`config.mk`:
```
export PLATFORM = asap7
export DESIGN_NAME = shift_add_mult_ctrl_flat
export DESIGN_NICKNAME = d
export VERILOG_FILES = /design/src/rtl/shift_add_mult_ctrl_if.sv /design/src/rtl/shift_add_mult_ctrl.sv /design/src/flat_wrapper.sv
export SDC_FILE = /design/constraint.sdc
export NUM_CORES = 1
export LEC_CHECK = 0
export BUFFER_PORTS_ARGS = -buffer_cell BUFx2_ASAP7_75t_R
export CAP_MARGIN = 10
export CELL_PAD_IN_SITES_DETAIL_PLACEMENT = 1
export CELL_PAD_IN_SITES_GLOBAL_PLACEMENT = 1
export CORE_MARGIN = 1.2
export CORE_UTILIZATION = 47
export CORNER = BC
export DETAILED_ROUTE_END_ITERATION = 8
export MAX_ROUTING_LAYER = M5
export PLACE_DENSITY_LB_ADDON = 0.25
export SLEW_MARGIN = 20
export SYNTH_ARGS = -nofsm -noshare
export SYNTH_HDL_FRONTEND = slang
export SYNTH_SLANG_ARGS = --single-unit
```
`constraint.sdc`:
```
# times in ps, capacitances in fF
create_clock -name clk -period 500 [get_ports clk]
set_clock_uncertainty 10 [all_clocks]
set_input_delay 0 -clock clk [delete_from_list [all_inputs] [get_ports clk]]
set_output_delay 0 -clock clk [all_outputs]
set_load 0.5 [all_outputs]
```
`src/rtl/shift_add_mult_ctrl_if.sv`:
```
// Operand/product handshake between the operand source, the multiplier
// and the product consumer.
interface shift_add_mult_ctrl_if #(
   parameter int unsigned WIDTH = 32
);
   logic               start;
   logic [WIDTH-1:0]   a;
   logic [WIDTH-1:0]   b;
   logic               busy;
   logic               done;
   logic [2*WIDTH-1:0] product;

   modport master (output start, a, b, input busy, done, product);
   modport slave  (input start, a, b, output busy, done, product);
endinterface

```
`src/rtl/shift_add_mult_ctrl.sv`:
```
// Sequential unsigned WIDTHxWIDTH multiplier: one shared prefix adder, one
// add-and-shift per cycle, fixed latency of WIDTH iterations.
module prefix_adder #(
   parameter int unsigned W = 32
) (
   input  logic [W-1:0] x,
   input  logic [W-1:0] y,
   input  logic         cin,
   output logic [W-1:0] sum,
   output logic         cout
);
   logic [W-1:0] hx, g, p, gn, pn;
   logic [W:0]   c;

   // Kogge-Stone prefix tree; cin folds in after the group generate/propagate.
   always_comb begin
      hx = x ^ y;
      g  = x & y;
      p  = hx;
      gn = '0;
      pn = '0;
      for (int unsigned d = 1; d < W; d = d * 2) begin
         gn = g;
         pn = p;
         for (int unsigned i = d; i < W; i++) begin
            gn[i] = g[i] | (p[i] & g[i-d]);
            pn[i] = p[i] & p[i-d];
         end
         g = gn;
         p = pn;
      end
      c    = {g | (p & {W{cin}}), cin};
      sum  = hx ^ c[W-1:0];
      cout = c[W];
   end
endmodule

module shift_add_mult_ctrl #(
   parameter int unsigned WIDTH = 32,
   parameter int unsigned CNT_W = 5
) (
   input  logic                 clk,
   input  logic                 rst,
   shift_add_mult_ctrl_if.slave bus
);
   typedef enum logic [1:0] {IDLE, RUN, DONE} state_t;

   state_t               state, state_nx;
   logic [WIDTH-1:0]     mcand, acc, mq, addend, sum;
   logic                 cout;
   logic [CNT_W-1:0]     cnt;
   logic [2*WIDTH-1:0]   product_q;
   logic [2*WIDTH-1:0]   step;

   assign addend = mq[0] ? mcand : '0;

   prefix_adder #(.W(WIDTH)) u_add (
      .x    (acc),
      .y    (addend),
      .cin  (1'b0),
      .sum  (sum),
      .cout (cout)
   );

   // Carry-out becomes the new acc MSB; the low multiplier bit is consumed.
   assign step = {cout, sum, mq[WIDTH-1:1]};

   always_ff @(posedge clk) begin
      if (rst) state <= IDLE;
      else     state <= state_nx;
   end

   always_comb begin
      state_nx = state;
      case (state)
         IDLE:    if (bus.start) state_nx = RUN;
         RUN:     if (cnt == '1) state_nx = DONE;
         DONE:    state_nx = IDLE;
         default: state_nx = IDLE;
      endcase
   end

   always_ff @(posedge clk) begin
      if (rst) begin
         mcand     <= '0;
         acc       <= '0;
         mq        <= '0;
         cnt       <= '0;
         product_q <= '0;
      end else begin
         case (state)
            IDLE: if (bus.start) begin
               mcand <= bus.a;
               mq    <= bus.b;
               acc   <= '0;
               cnt   <= '0;
            end
            RUN: begin
               {acc, mq} <= step;
               cnt       <= cnt + 1'b1;
               if (cnt == '1) product_q <= step;
            end
            default: ;
         endcase
      end
   end

   assign bus.busy    = (state == RUN);
   assign bus.done    = (state == DONE);
   assign bus.product = product_q;
endmodule

```
`src/flat_wrapper.sv`:
```
// flat-port wrapper written by rule: the top's interface ports become plain ports
module shift_add_mult_ctrl_flat 
#(
   parameter int unsigned WIDTH = 32,
   parameter int unsigned CNT_W = 5
)
  (clk, rst, bus_start, bus_a, bus_b, bus_busy, bus_done, bus_product);
  shift_add_mult_ctrl_if #(.WIDTH(WIDTH)) bus_i ();
  input  logic clk;
  input  logic rst;
  input wire logic [$bits(bus_i.start)-1:0] bus_start;
  input wire logic [$bits(bus_i.a)-1:0] bus_a;
  input wire logic [$bits(bus_i.b)-1:0] bus_b;
  output wire logic [$bits(bus_i.busy)-1:0] bus_busy;
  output wire logic [$bits(bus_i.done)-1:0] bus_done;
  output wire logic [$bits(bus_i.product)-1:0] bus_product;
  assign bus_i.start = bus_start;
  assign bus_i.a = bus_a;
  assign bus_i.b = bus_b;
  assign bus_busy = bus_i.busy;
  assign bus_done = bus_i.done;
  assign bus_product = bus_i.product;
  shift_add_mult_ctrl #(.WIDTH(WIDTH), .CNT_W(CNT_W)) u_core (.clk(clk), .rst(rst), .bus(bus_i));
endmodule
```
==> results of run 1 <==
## cells by family after synthesis
family | after synthesis
XOR/XNOR | 78
AND/OR/NAND/NOR | 382
adder cells (fa/ha/maj) | 23
buffers and inverters | 250
flip-flops | 167
AO/OA/AOI/OAI | 344
## worst register-to-register path: cells and delay by family, from the launching register on
kind	cells	stage delay, ps
compound gates	2	37
buf+inv	5	212
flops	1	45
simple gates	2	73
## layer usage
layer	up-vias	global-route usage, %
M7	-	-
M6	0	-
M5	0	2.28
M4	85	2.33
M3	545	24.3
M2	7243	25.7
M1	5075	-
## placed cells by master, fill, tap and decap left out, types with 10 or more instances in the layout
cell        n
AOI21x1    23
AO32x1     25
AND3x1     16
MAJx2      22
NAND2x1   126
AND2x2     35
XNOR2x2    67
INVx1     130
OR5x1      17
OR2x2      48
OAI22x1    10
OA21x2     33
OA211x2   127
DFFHQNx1  166
NOR2x1     42
AOI211x1   35
OR3x1      60
AO21x1     31
BUFx2     457
BUFx10     16
OAI21x1    12
OR4x1      22
## registers in the layout, indices dropped and copies added (netlist names)
signal,count
u_core.acc,32
u_core.bus.product,64
u_core.cnt,5
u_core.mcand,32
u_core.mq,32
u_core.state,2
## how the worst min path moves through the flow
stage	start	to	cells past startpoint
5_1_grt	bus_a[1]	u_core.mcand[1]$_SDFFE_PP0P_	7
3_5_place_dp	bus_a[14]	u_core.mcand[14]$_SDFFE_PP0P_	2
4_1_cts	bus_a[26]	u_core.mcand[26]$_SDFFE_PP0P_	5
3_3_place_gp	bus_a[15]	u_core.mcand[15]$_SDFFE_PP0P_	2
2_1_floorplan	bus_a[0]	u_core.mcand[0]$_SDFFE_PP0P_	1
6_report	bus_a[4]	u_core.mcand[4]$_SDFFE_PP0P_	7
## metrics by stage
stage / total power, mW / setup WS (ps) / cell area [µm²] / utilization (%)
after detailed placement: 0.742 / 132 / 163 / 49.4
after CTS: 1.27 / 127 / 190 / 57.4
final: 1.28 / 122 / 192 / 58.2
after global placement: 0.741 / 134 / 163 / 49.4
after global routing: 1.31 / 111 / 192 / 58.2
after floorplan: 0.726 / 81.4 / 158 / -
## where the power goes
group | switching (mW) | internal, mW | leakage, nW
registers | 0.0420 | 0.529 | 27.3
clock network | 0.212 | 0.265 | 4.89
logic | 0.101 | 0.130 | 94.0
total | 0.355 | 0.925 | 126
## layout make-up
class,count,share of cell area [%]
Clock buffer,25,2.44
Clock inverter,7,0.349
Inverter,131,2.99
Multi-Input combinational cell,827,48.9
Sequential cell,167,25.4
Tap cell,134,2.03
Timing Repair Buffer,467,17.9
## timing repair
| action | CTS | global route |
|---|---|---|
| hold endpoints to repair | 74 | 18 |
| setup buffers | 0 | 0 |
| gates resized for setup | 0 | 0 |
| hold buffers | 288 | 36 |
| endpoints found under the setup margin | 0 | 0 |
==> reports/qor.yml, run 1 <==
final_layout:
  fin_cells: 1758
  fillers: 2500
  fin_nets: 1679
  multi_input_area_um2: 94.0
  syn_to_final_growth_pct: 22.0
  layout-drive-gt1-share_pct: 53.8
  antenna_cells: 0
  area.sequential_um2: 48.7
yosys:
  synth_area_leaders: "DFFHQNx1 31%, OA211x2 9.4%, NAND2x1 7.1%"
  synth_most_common_cell: "DFFHQNx1"
  avgSynthCellArea_um2: 0.127
  synth_seq_cells: 167
  async_flop_share_pct: 0
  synthesis.area_um2: 158
  synth-seq-area-share_pct: 30.9
  yosysWarnings: 1
  synth_top_area_cell: "DFFHQNx1"
  synth_compound_area_share_pct: 27.5
  synth-xor-area-share_pct: 8.00
  ys_types: 41
  synth_simple_gate_area_share_pct: 22.1
  dominantRegCellSynth: "DFFHQNx1"
  syn_inst: 1244
  synthAdderAreaFrac_pct: 1.96
  synth_top_cell_area_share_pct: 30.9
  synth_comb_area_leader: "compound AO/OA/AOI/OAI gates"
  yosys-top-cells-count: "167 x DFFHQNx1, 131 x INVx1, 127 x NAND2x1, 127 x OA211x2, 97 x BUFx2"
  syn_nets: 1312
drt:
  drtPass1Iterations: 4
  via_per_inst: 7.37
  wl_um: 4100
  highest_layer: "M5"
  vias: 12900
  postRouteAntennaNets: 0
  post-route-drc-count: 0
  drt_iter0_markers: 284
  wl_per_cell_um: 2.33
  wl_m2_um: 1650
  wl_m4_um: 262
  m3_length_um: 2100
grt:
  grt_max_degree: 85
  grt_pass1_wl_um: 6360
  gr-total-overflow: 0
  grt_pass1_vias: 12300
  track_usage_pct: 14.7
setup_path:
  r2r_start: "u_core.state[0]$_SDFFE_PP0P_"
  endpoint_kind: "flip-flop"
  crit_required_ps: 552
  ff2ff_setup_slack_ps: 122
  startpoint: "u_core.state[0]$_SDFFE_PP0P_"
  crit_type: "flip-flop to flip-flop"
  path_buf_inv: 5
  cp_cell_sequence: "INVx1, NAND2x2, BUFx3, INVx1, AND2x2, AO21x1, BUFx2, OA211x2, BUFx2"
  rr_endpoint: "u_core.mq[31]$_SDFFE_PP0P_"
  cp_slowest_cell: "BUFx3"
  crit_family: "buffers and inverters"
  cp-start-kind: "flip-flop"
  slowest_delay_ps: 63
  worst-path-stages: 9
  cp-endpoint: "u_core.mq[31]$_SDFFE_PP0P_"
  crit_arrival_ps: 430
  r2r_cells: 9
  crit_fanout: 66
place:
  place.gp.congestion: 0.621
  place_hpwl_um: 2480
  portBuffers: 132
  placedCellCount: 1402
clock_tree:
  cts-buffers-inserted: 17
  clock-sinks: 167
  cts_tree: "done"
  clock_path_buffers: 2
  clk_latency_ps: 66
  h-tree-depth: 4
  root_buffer: "BUFx4"
  clkTransAtPathRegs_ps: 15
power:
  leakagePower_nw: 126
  ir_worst_vdd_mv: 2.76
  p_per_area_nw_per_um2: 6660
outcome:
  outcome: "completed"
timing:
  grt_setup_unrepaired: "false"
  hold_violations: 0
  period_share_pct: 75.6
  finalSetupTns_ps: 0
  period_minus_slack_ps: 378
  setup_viol: 0
  hold_ws_ps: 3.22
  max_freq_mhz: 2640
  slew_violations: 0
  relSlewSlack_pct: 33.7
  tightest_slew_ps: 212
floorplan:
  fp.dieArea_um2: 429
  core_area_um2: 330
  num_rows: 67
  ioPinCount: 133
  start_util_pct: 47.7
  fp.dieW_um: 20.7
  dieHeight_um: 20.7
flow_run:
  cap_violations: 0
worst_hold_path:
  hold_class: "primary input to flip-flop"
No activity file was read; power rests on OpenSTA's default activity.
==> run 2: changes to the inputs <==
--- a/config.mk
+++ b/config.mk
@@ -10,7 +10,7 @@
 export CELL_PAD_IN_SITES_DETAIL_PLACEMENT = 1
 export CELL_PAD_IN_SITES_GLOBAL_PLACEMENT = 1
 export CORE_MARGIN = 1.2
-export CORE_UTILIZATION = 47
+export CORE_UTILIZATION = 43
 export CORNER = BC
 export DETAILED_ROUTE_END_ITERATION = 8
 export MAX_ROUTING_LAYER = M5
==> constraint.sdc (replaced) <==
# times in ps, capacitances in fF
create_clock -name clk -period 320 [get_ports clk]
set_clock_uncertainty 10 [all_clocks]
set_input_delay 0 -clock clk [delete_from_list [all_inputs] [get_ports clk]]
set_output_delay 0 -clock clk [all_outputs]
set_load 0.5 [all_outputs]
==> reports/qor.yml, run 2 (synthesis gave the netlist of run 1 again) <==
outcome:
  outcome: "complete, but fails checks"
  violations: "negative setup slack"
setup_path:
  crit_arrival_ps: 371  # -59 ps
  crit_type: "flip-flop to flip-flop"
  ff2ff_setup_slack_ps: -9  # -131 ps
  startpoint: "u_core.mq[0]$_SDFFE_PP0P_"
  cp_cell_sequence: "BUFx3, BUFx10, OR5x1, AO33x2, OR2x2, AO21x1, OA211x2, OA21x2, OA222x2, OAI22x1"
  crit_fanout: 34  # -48%
  crit_required_ps: 362  # -190 ps
  cp-start-kind: "flip-flop"
  rr_endpoint: "u_core.acc[31]$_SDFFE_PP0P_"
  endpoint_kind: "flip-flop"
  slowest_delay_ps: 48  # -15 ps
  cp_slowest_cell: "DFFHQNx2"
  r2r_cells: 10  # +1
  cp-endpoint: "u_core.acc[31]$_SDFFE_PP0P_"
  r2r_start: "u_core.mq[0]$_SDFFE_PP0P_"
final_layout:
  mostFrequentLayoutCells: "444 x BUFx2, 166 x DFFHQNx1, 130 x INVx1"
  largest_reg_flops: 64  # unchanged
  antenna_cells: 0  # unchanged
  syn_to_final_growth_pct: 25.6
  layout-drive-gt1-share_pct: 55.3  # +1.5 points
  final_area_um2: 198  # +3.0%
  fin_cells: 1818  # +3.4%
  final_common_cell: "BUFx2"
  fin_nets: 1734  # +3.3%
timing:
  hold_violations: 0  # unchanged
  period_minus_slack_ps: 329  # -49.5 ps
  tightest_slew_ps: 138  # -74.3 ps
  fin_ws_ps: -8.62  # -131 ps
  grt_setup_unrepaired: "true"
  max_freq_mhz: 3040  # +15%
  setup_viol: 12  # +12
  period_share_pct: 103  # +27 points
  relSlewSlack_pct: 56.9  # +23 points
  slew_violations: 0  # unchanged
power:
  power_frac_seq_pct: 44.1  # -0.5 points
  internal_power_mw: 1.44  # +55%
  ir_worst_vdd_mv: 3.42  # +24%
  leakagePower_nw: 135  # +7.3%
  p_switching_uw: 544  # +53%
  p_clk_share_pct: 36.0  # -1.3 points
  pwr-share-comb_pct: 19.8  # +1.7 points
  finalPower_mw: 1.98  # +55%
  swShare_pct: 27.5  # -0.28 points
  p_per_area_nw_per_um2: 10000  # +50%
drt:
  wl_um: 4190  # +2.2%
  post-route-drc-count: 0  # unchanged
  drt_iter0_markers: 211  # -26%
  postRouteAntennaNets: 0  # unchanged
  via_per_inst: 7.23  # -1.8%
  wl_per_cell_um: 2.30  # -1.2%
  drtPass1Iterations: 4  # unchanged
  vias: 13100  # +1.5%
floorplan:
  fp.dieArea_um2: 464  # +8.2%
  ioPinCount: 133  # unchanged
  start_util_pct: 43.7  # -4.0 points
  fp.dieW_um: 21.5  # +4.0%
  core_area_um2: 360  # +9.1%
  num_rows: 70  # +4.5%
  dieHeight_um: 21.5  # +4.0%
worst_hold_path:
  hold_class: "primary input to flip-flop"
  hold_path_depth: 6  # -1
clock_tree:
  cts_tree: "done"
  clock_path_buffers: 2  # unchanged
  clk_latency_ps: 66  # about the same
  cts-buffers-inserted: 17  # unchanged
  h-tree-depth: 4  # unchanged
  clock-sinks: 167  # unchanged
  root_buffer: "BUFx4"
  clkTransAtPathRegs_ps: 15  # about the same
place:
  place.gp.congestion: 0.643  # +3.6%
  place_area_um2: 169  # +3.9%
  portBuffers: 132  # unchanged
  place_hpwl_um: 2790  # +12%
  placedCellCount: 1472  # +5.0%
grt:
  grt_pass1_vias: 12500  # +1.8%
  grt_max_degree: 61  # -28%
  grt_pass1_wl_um: 6490  # +2.1%
  track_usage_pct: 14.1  # -0.66 points
  gr-total-overflow: 0  # unchanged
flow_run:
  cap_violations: 0  # unchanged
## run 2: cell types whose count changed in the layout (fill, tap and decap cells not counted), sizes merged
| cell | delta |
|---|---|
| BUF | +56 |
| INV | -2 |
## run 2: worst min path at each step
stage | start | to
4_1_cts | bus_a[20] | u_core.mcand[20]$_SDFFE_PP0P_
6_report | bus_start | u_core.acc[31]$_SDFFE_PP0P_
5_1_grt | bus_start | u_core.acc[31]$_SDFFE_PP0P_
3_5_place_dp | bus_a[11] | u_core.mcand[11]$_SDFFE_PP0P_
2_1_floorplan | bus_a[0] | u_core.mcand[0]$_SDFFE_PP0P_
3_3_place_gp | bus_a[25] | u_core.mcand[25]$_SDFFE_PP0P_
## run 2: what timing repair did
| item | 4_1_cts | 5_1_grt |
|---|---|---|
| endpoints found under the hold margin | 90 | 2 |
| setup buffers | 6 | 3 |
| hold buffers | 303 | 4 |
| resized for setup | 2 | 3 |
| gates cloned | 0 | 0 |
| pin swaps | 8 | 8 |
| endpoints found under the setup margin | 15 | 28 |
## run 2: stage by stage
stage | utilization (%) | worst slack [ps] | hold WS (ps) | TNS [ps]
after floorplan | - | -58.7 | 1.08 | -1160
after global placement | 47.0 | 0.131 | 12.5 | 0
after detailed placement | 47.0 | -6.12 | 12.6 | -33.7
after CTS | 54.7 | -6.98 | -19.9 | -19.0
after global routing | 54.9 | -13.3 | 0.777 | -148
final | 54.9 | -8.62 | 1.98 | -45.0
## run 2: power groups by stage
stage               combinational [mW]  sequential [mW]  clock, mW
floorplan                        0.269            0.873          0
detailed placement               0.283            0.898          0
finish                           0.393            0.874      0.714
CTS                              0.385            0.874      0.720
global route                     0.409            0.876      0.744
global placement                 0.282            0.898          0
## run 2: critical path: cells and delay by family, from the launching register on
| family | cells | cell delay [ps] |
|---|---|---|
| flip-flops | 1 | 48 |
| buffers and inverters | 2 | 50 |
| AO/OA/AOI/OAI | 6 | 135 |
| AND/OR/NAND/NOR | 2 | 59 |
## run 2: layout make-up
type	instances	area (µm²)
clock buffers	26	4.55
clock inverters	5	0.452
fillers	2661	162
inverters	131	5.74
multi-input cells	827	94.1
flip-flops and latches	167	48.7
well taps	140	4.08
repair buffers	522	40.3
## run 2: layer usage
metal	wire length [µm]	share of wire (%)	global-route usage, %
M7	0	0	-
M6	0	0	-
M5	75	1.8	2.03
M4	253	6.0	2.30
M3	2130	51	23.2
M2	1720	41	24.6
==> run 3: changes to the inputs <==
--- a/config.mk
+++ b/config.mk
@@ -5,6 +5,7 @@
 export SDC_FILE = /design/constraint.sdc
 export NUM_CORES = 1
 export LEC_CHECK = 0
+export ABC_AREA = 1
 export BUFFER_PORTS_ARGS = -buffer_cell BUFx2_ASAP7_75t_R
 export CAP_MARGIN = 10
 export CELL_PAD_IN_SITES_DETAIL_PLACEMENT = 1
@@ -12,6 +13,7 @@
 export CORE_MARGIN = 1.2
 export CORE_UTILIZATION = 43
 export CORNER = BC
+export CTS_CLUSTER_SIZE = 8
 export DETAILED_ROUTE_END_ITERATION = 8
 export MAX_ROUTING_LAYER = M5
 export PLACE_DENSITY_LB_ADDON = 0.25
==> reports/qor.yml, run 3 <==
outcome:
  outcome: "completed"
floorplan:
  ioPinCount: 133  # unchanged
  num_rows: 71  # +1.4%
  core_area_um2: 370  # +2.6%
  dieHeight_um: 21.8  # +1.0%
  fp.dieW_um: 21.8  # +1.0%
  start_util_pct: 43.6  # -0.10 points
  fp.dieArea_um2: 474  # +2.1%
clock_tree:
  clock_path_buffers: 2  # unchanged
  postCtsSetupBuffers: 0  # -6
  cts_resized: 0  # -2
  cts-buffers-inserted: 17  # unchanged
  h-tree-depth: 4  # unchanged
  clock-sinks: 167  # unchanged
  root_buffer: "BUFx4"
  clk_latency_ps: 66  # about the same
  cts_hold_buf: 319  # +5.3%
  cts_tree: "done"
  clkTransAtPathRegs_ps: 16  # about the same
grt:
  grt_busiest_layer: "M2"
  track_usage_pct: 14.7  # +0.59 points
  m3_usage_pct: 23.7  # +0.57 points
  gr-total-overflow: 0  # unchanged
  use_m4_pct: 2.56  # +0.26 points
  grt_pass1_wl_um: 6860  # +5.7%
  grt_max_degree: 73  # +20%
  grt_pass1_vias: 12700  # +1.3%
  use_m2_pct: 26.0  # +1.4 points
place:
  place.gp.congestion: 0.624  # -3.0%
  place_hpwl_um: 2890  # +3.7%
  portBuffers: 132  # unchanged
  place_area_um2: 172  # +1.7%
timing:
  period_minus_slack_ps: 310  # -18.7 ps
  slew_violations: 0  # unchanged
  grt_setup_unrepaired: "false"
  max_freq_mhz: 3230  # +6.0%
  relSlewSlack_pct: 51.5  # -5.4 points
  tightest_slew_ps: 155  # +17.3 ps
  hold_violations: 0  # unchanged
  setup_viol: 0  # -12
  hold_ws_ps: 6.66  # +4.68 ps
  finalSetupTns_ps: 0  # +45.0 ps
  period_share_pct: 96.8  # -5.8 points
final_layout:
  antenna_cells: 0  # unchanged
  fin_nets: 1829  # +5.5%
  largest_reg_flops: 64  # unchanged
  final_common_cell: "BUFx2"
  layout-drive-gt1-share_pct: 41.4  # -14 points
  multi_input_area_um2: 99.2  # +5.5%
  final_area_um2: 201  # +1.8%
  syn_to_final_growth_pct: 25.0
  mostFrequentLayoutCells: "455 x BUFx2, 168 x INVx1, 166 x DFFHQNx1"
  fillers: 2785  # +4.7%
  area.sequential_um2: 48.7  # unchanged
drt:
  wl_um: 4360  # +4.1%
  wl_per_cell_um: 2.28  # -1.1%
  post-route-drc-count: 0  # unchanged
  via_per_inst: 6.69  # -7.5%
  drt_iter0_markers: 142  # -33%
  postRouteAntennaNets: 0  # unchanged
  drtPass1Iterations: 4  # unchanged
  vias: 12800  # -2.6%
yosys:
  synth-seq-area-share_pct: 30.2  # -0.71 points
  synth_most_common_cell: "INVx1"
  yosys-top-cells-count: "171 x INVx1, 167 x DFFHQNx1, 165 x NOR2x1, 146 x NAND2x1, 141 x AOI21x1"
  synth_area_leaders: "DFFHQNx1 30%, AOI21x1 10%, NOR2x1 9.0%"
  synth_top_cell_area_share_pct: 30.2  # -0.71 points
  async_flop_share_pct: 0  # unchanged
  synth_seq_cells: 167  # unchanged
  synth_top_area_cell: "DFFHQNx1"
  dominantRegCellSynth: "DFFHQNx1"
  synthesis.area_um2: 161  # +2.3%
  syn_nets: 1396  # +6.4%
  avgSynthCellArea_um2: 0.121  # -4.1%
  ys_types: 30  # -27%
  syn_inst: 1328  # +6.8%
  yosysWarnings: 1  # unchanged
setup_path:
  crit_type: "flip-flop to flip-flop"
  cp_slowest_cell: "DFFHQNx2"
  crit_fanout: 13  # -62%
  crit_required_ps: 361  # -2 ps
  cp-start-kind: "flip-flop"
  slowest_delay_ps: 46  # -2 ps
  crit_arrival_ps: 351  # -20 ps
  endpoint_kind: "flip-flop"
  cpMostUsedCell: "NOR2x1"
  cp_cell_sequence: "BUFx6f, NOR2x1, XOR2x2, NAND2x1, NOR2x2, AND2x2, INVx1, NAND2x1, OAI21x1, NOR2x1, NOR2x1, AOI21x1"
power:
  finalPower_mw: 1.94  # -1.8%
  p_per_area_nw_per_um2: 9650  # -3.6%
  leakagePower_nw: 126  # -7.3%
  ir_worst_vdd_mv: 4.17  # +22%
flow_run:
  cap_violations: 0  # unchanged
worst_hold_path:
  hold_class: "primary input to flip-flop"
==> run 3: cell types whose count changed in the layout (fill, tap and decap cells not counted), moves of 47 or more <==
| cell | previous run | this run |
|---|---|---|
| AO21x1 | 31 | 114 |
| AOI21x1 | 23 | 141 |
| BUFx3 | 68 | 13 |
| NOR2x1 | 42 | 165 |
| OA211x2 | 127 | 37 |
| OAI21x1 | 12 | 75 |
| OR2x2 | 48 | 1 |
| OR3x1 | 60 | 1 |
| XNOR2x2 | 67 | 0 |
| XOR2x2 | 5 | 65 |
==> run 3: power breakdown <==
part           total (mW)  leakage, nW  internal, mW  switching [mW]
clock               0.736         4.79         0.388           0.348
combinational       0.360         93.4         0.191           0.169
sequential          0.847         27.4         0.820          0.0271
==> run 3: final timing paths <==
kind | start | end | slack, ps | cells after the start
setup reg to reg | u_core.mq[0]$_SDFFE_PP0P_ | u_core.bus.product[55]$_SDFFE_PP0P_ | 10 | 12
setup / recovery | u_core.mq[0]$_SDFFE_PP0P_ | u_core.bus.product[55]$_SDFFE_PP0P_ | 10 | 12
hold / removal | rst | u_core.acc[10]$_SDFFE_PP0P_ | 7 | 5
hold reg to reg | u_core.bus.product[11]$_SDFFE_PP0P_ | u_core.bus.product[11]$_SDFFE_PP0P_ | 26 | 1
==> run 3: through the flow <==
stage,setup slack [ps],utilization [%],std cells
finish,10.1,54.5,1914
global placement,27.3,46.6,1562
global route,8.43,54.5,1914
detailed placement,26.5,46.6,1562
floorplan,29.5,-,1328
CTS,22.9,54.5,1911
==> run 3: worst max-delay path, delay by kind of cell (launching register included) <==
kind | cells | cell delay, ps
XOR/XNOR | 1 | 36
AND/OR/NAND/NOR | 7 | 125
buffers and inverters | 2 | 26
AO/OA/AOI/OAI | 2 | 28
flip-flops | 1 | 46
==> run 3: layer usage <==
layer / vias up / wire length (µm) / part of all wire (%)
M7: - / 0 / 0
M6: 0 / 0 / 0
M5: 0 / 71 / 1.6
M4: 63 / 276 / 6.3
M3: 512 / 2190 / 50
M2: 7068 / 1820 / 42
M1: 5154 / - / -
==> run 3: cell type report <==
type | count | area share [%]
Tap cell | 142 | 2.06
Inverter | 181 | 4.02
Multi-Input combinational cell | 917 | 49.2
Timing Repair Buffer | 477 | 17.7
Clock inverter | 10 | 0.738
Clock buffer | 20 | 2.04
Sequential cell | 167 | 24.2
==> run 3: cells by family (layout without fill, tap and decap cells) <==
group | count (synthesis) | after routing | synth area share (%)
flops | 167 | 167 | 30.2
compound gates | 435 | 435 | 30.5
fa+ha+maj | 1 | 1 | 0.127
buf+inv | 244 | 688 | 8.27
simple gates | 415 | 415 | 24.4
xor+xnor | 66 | 66 | 6.57
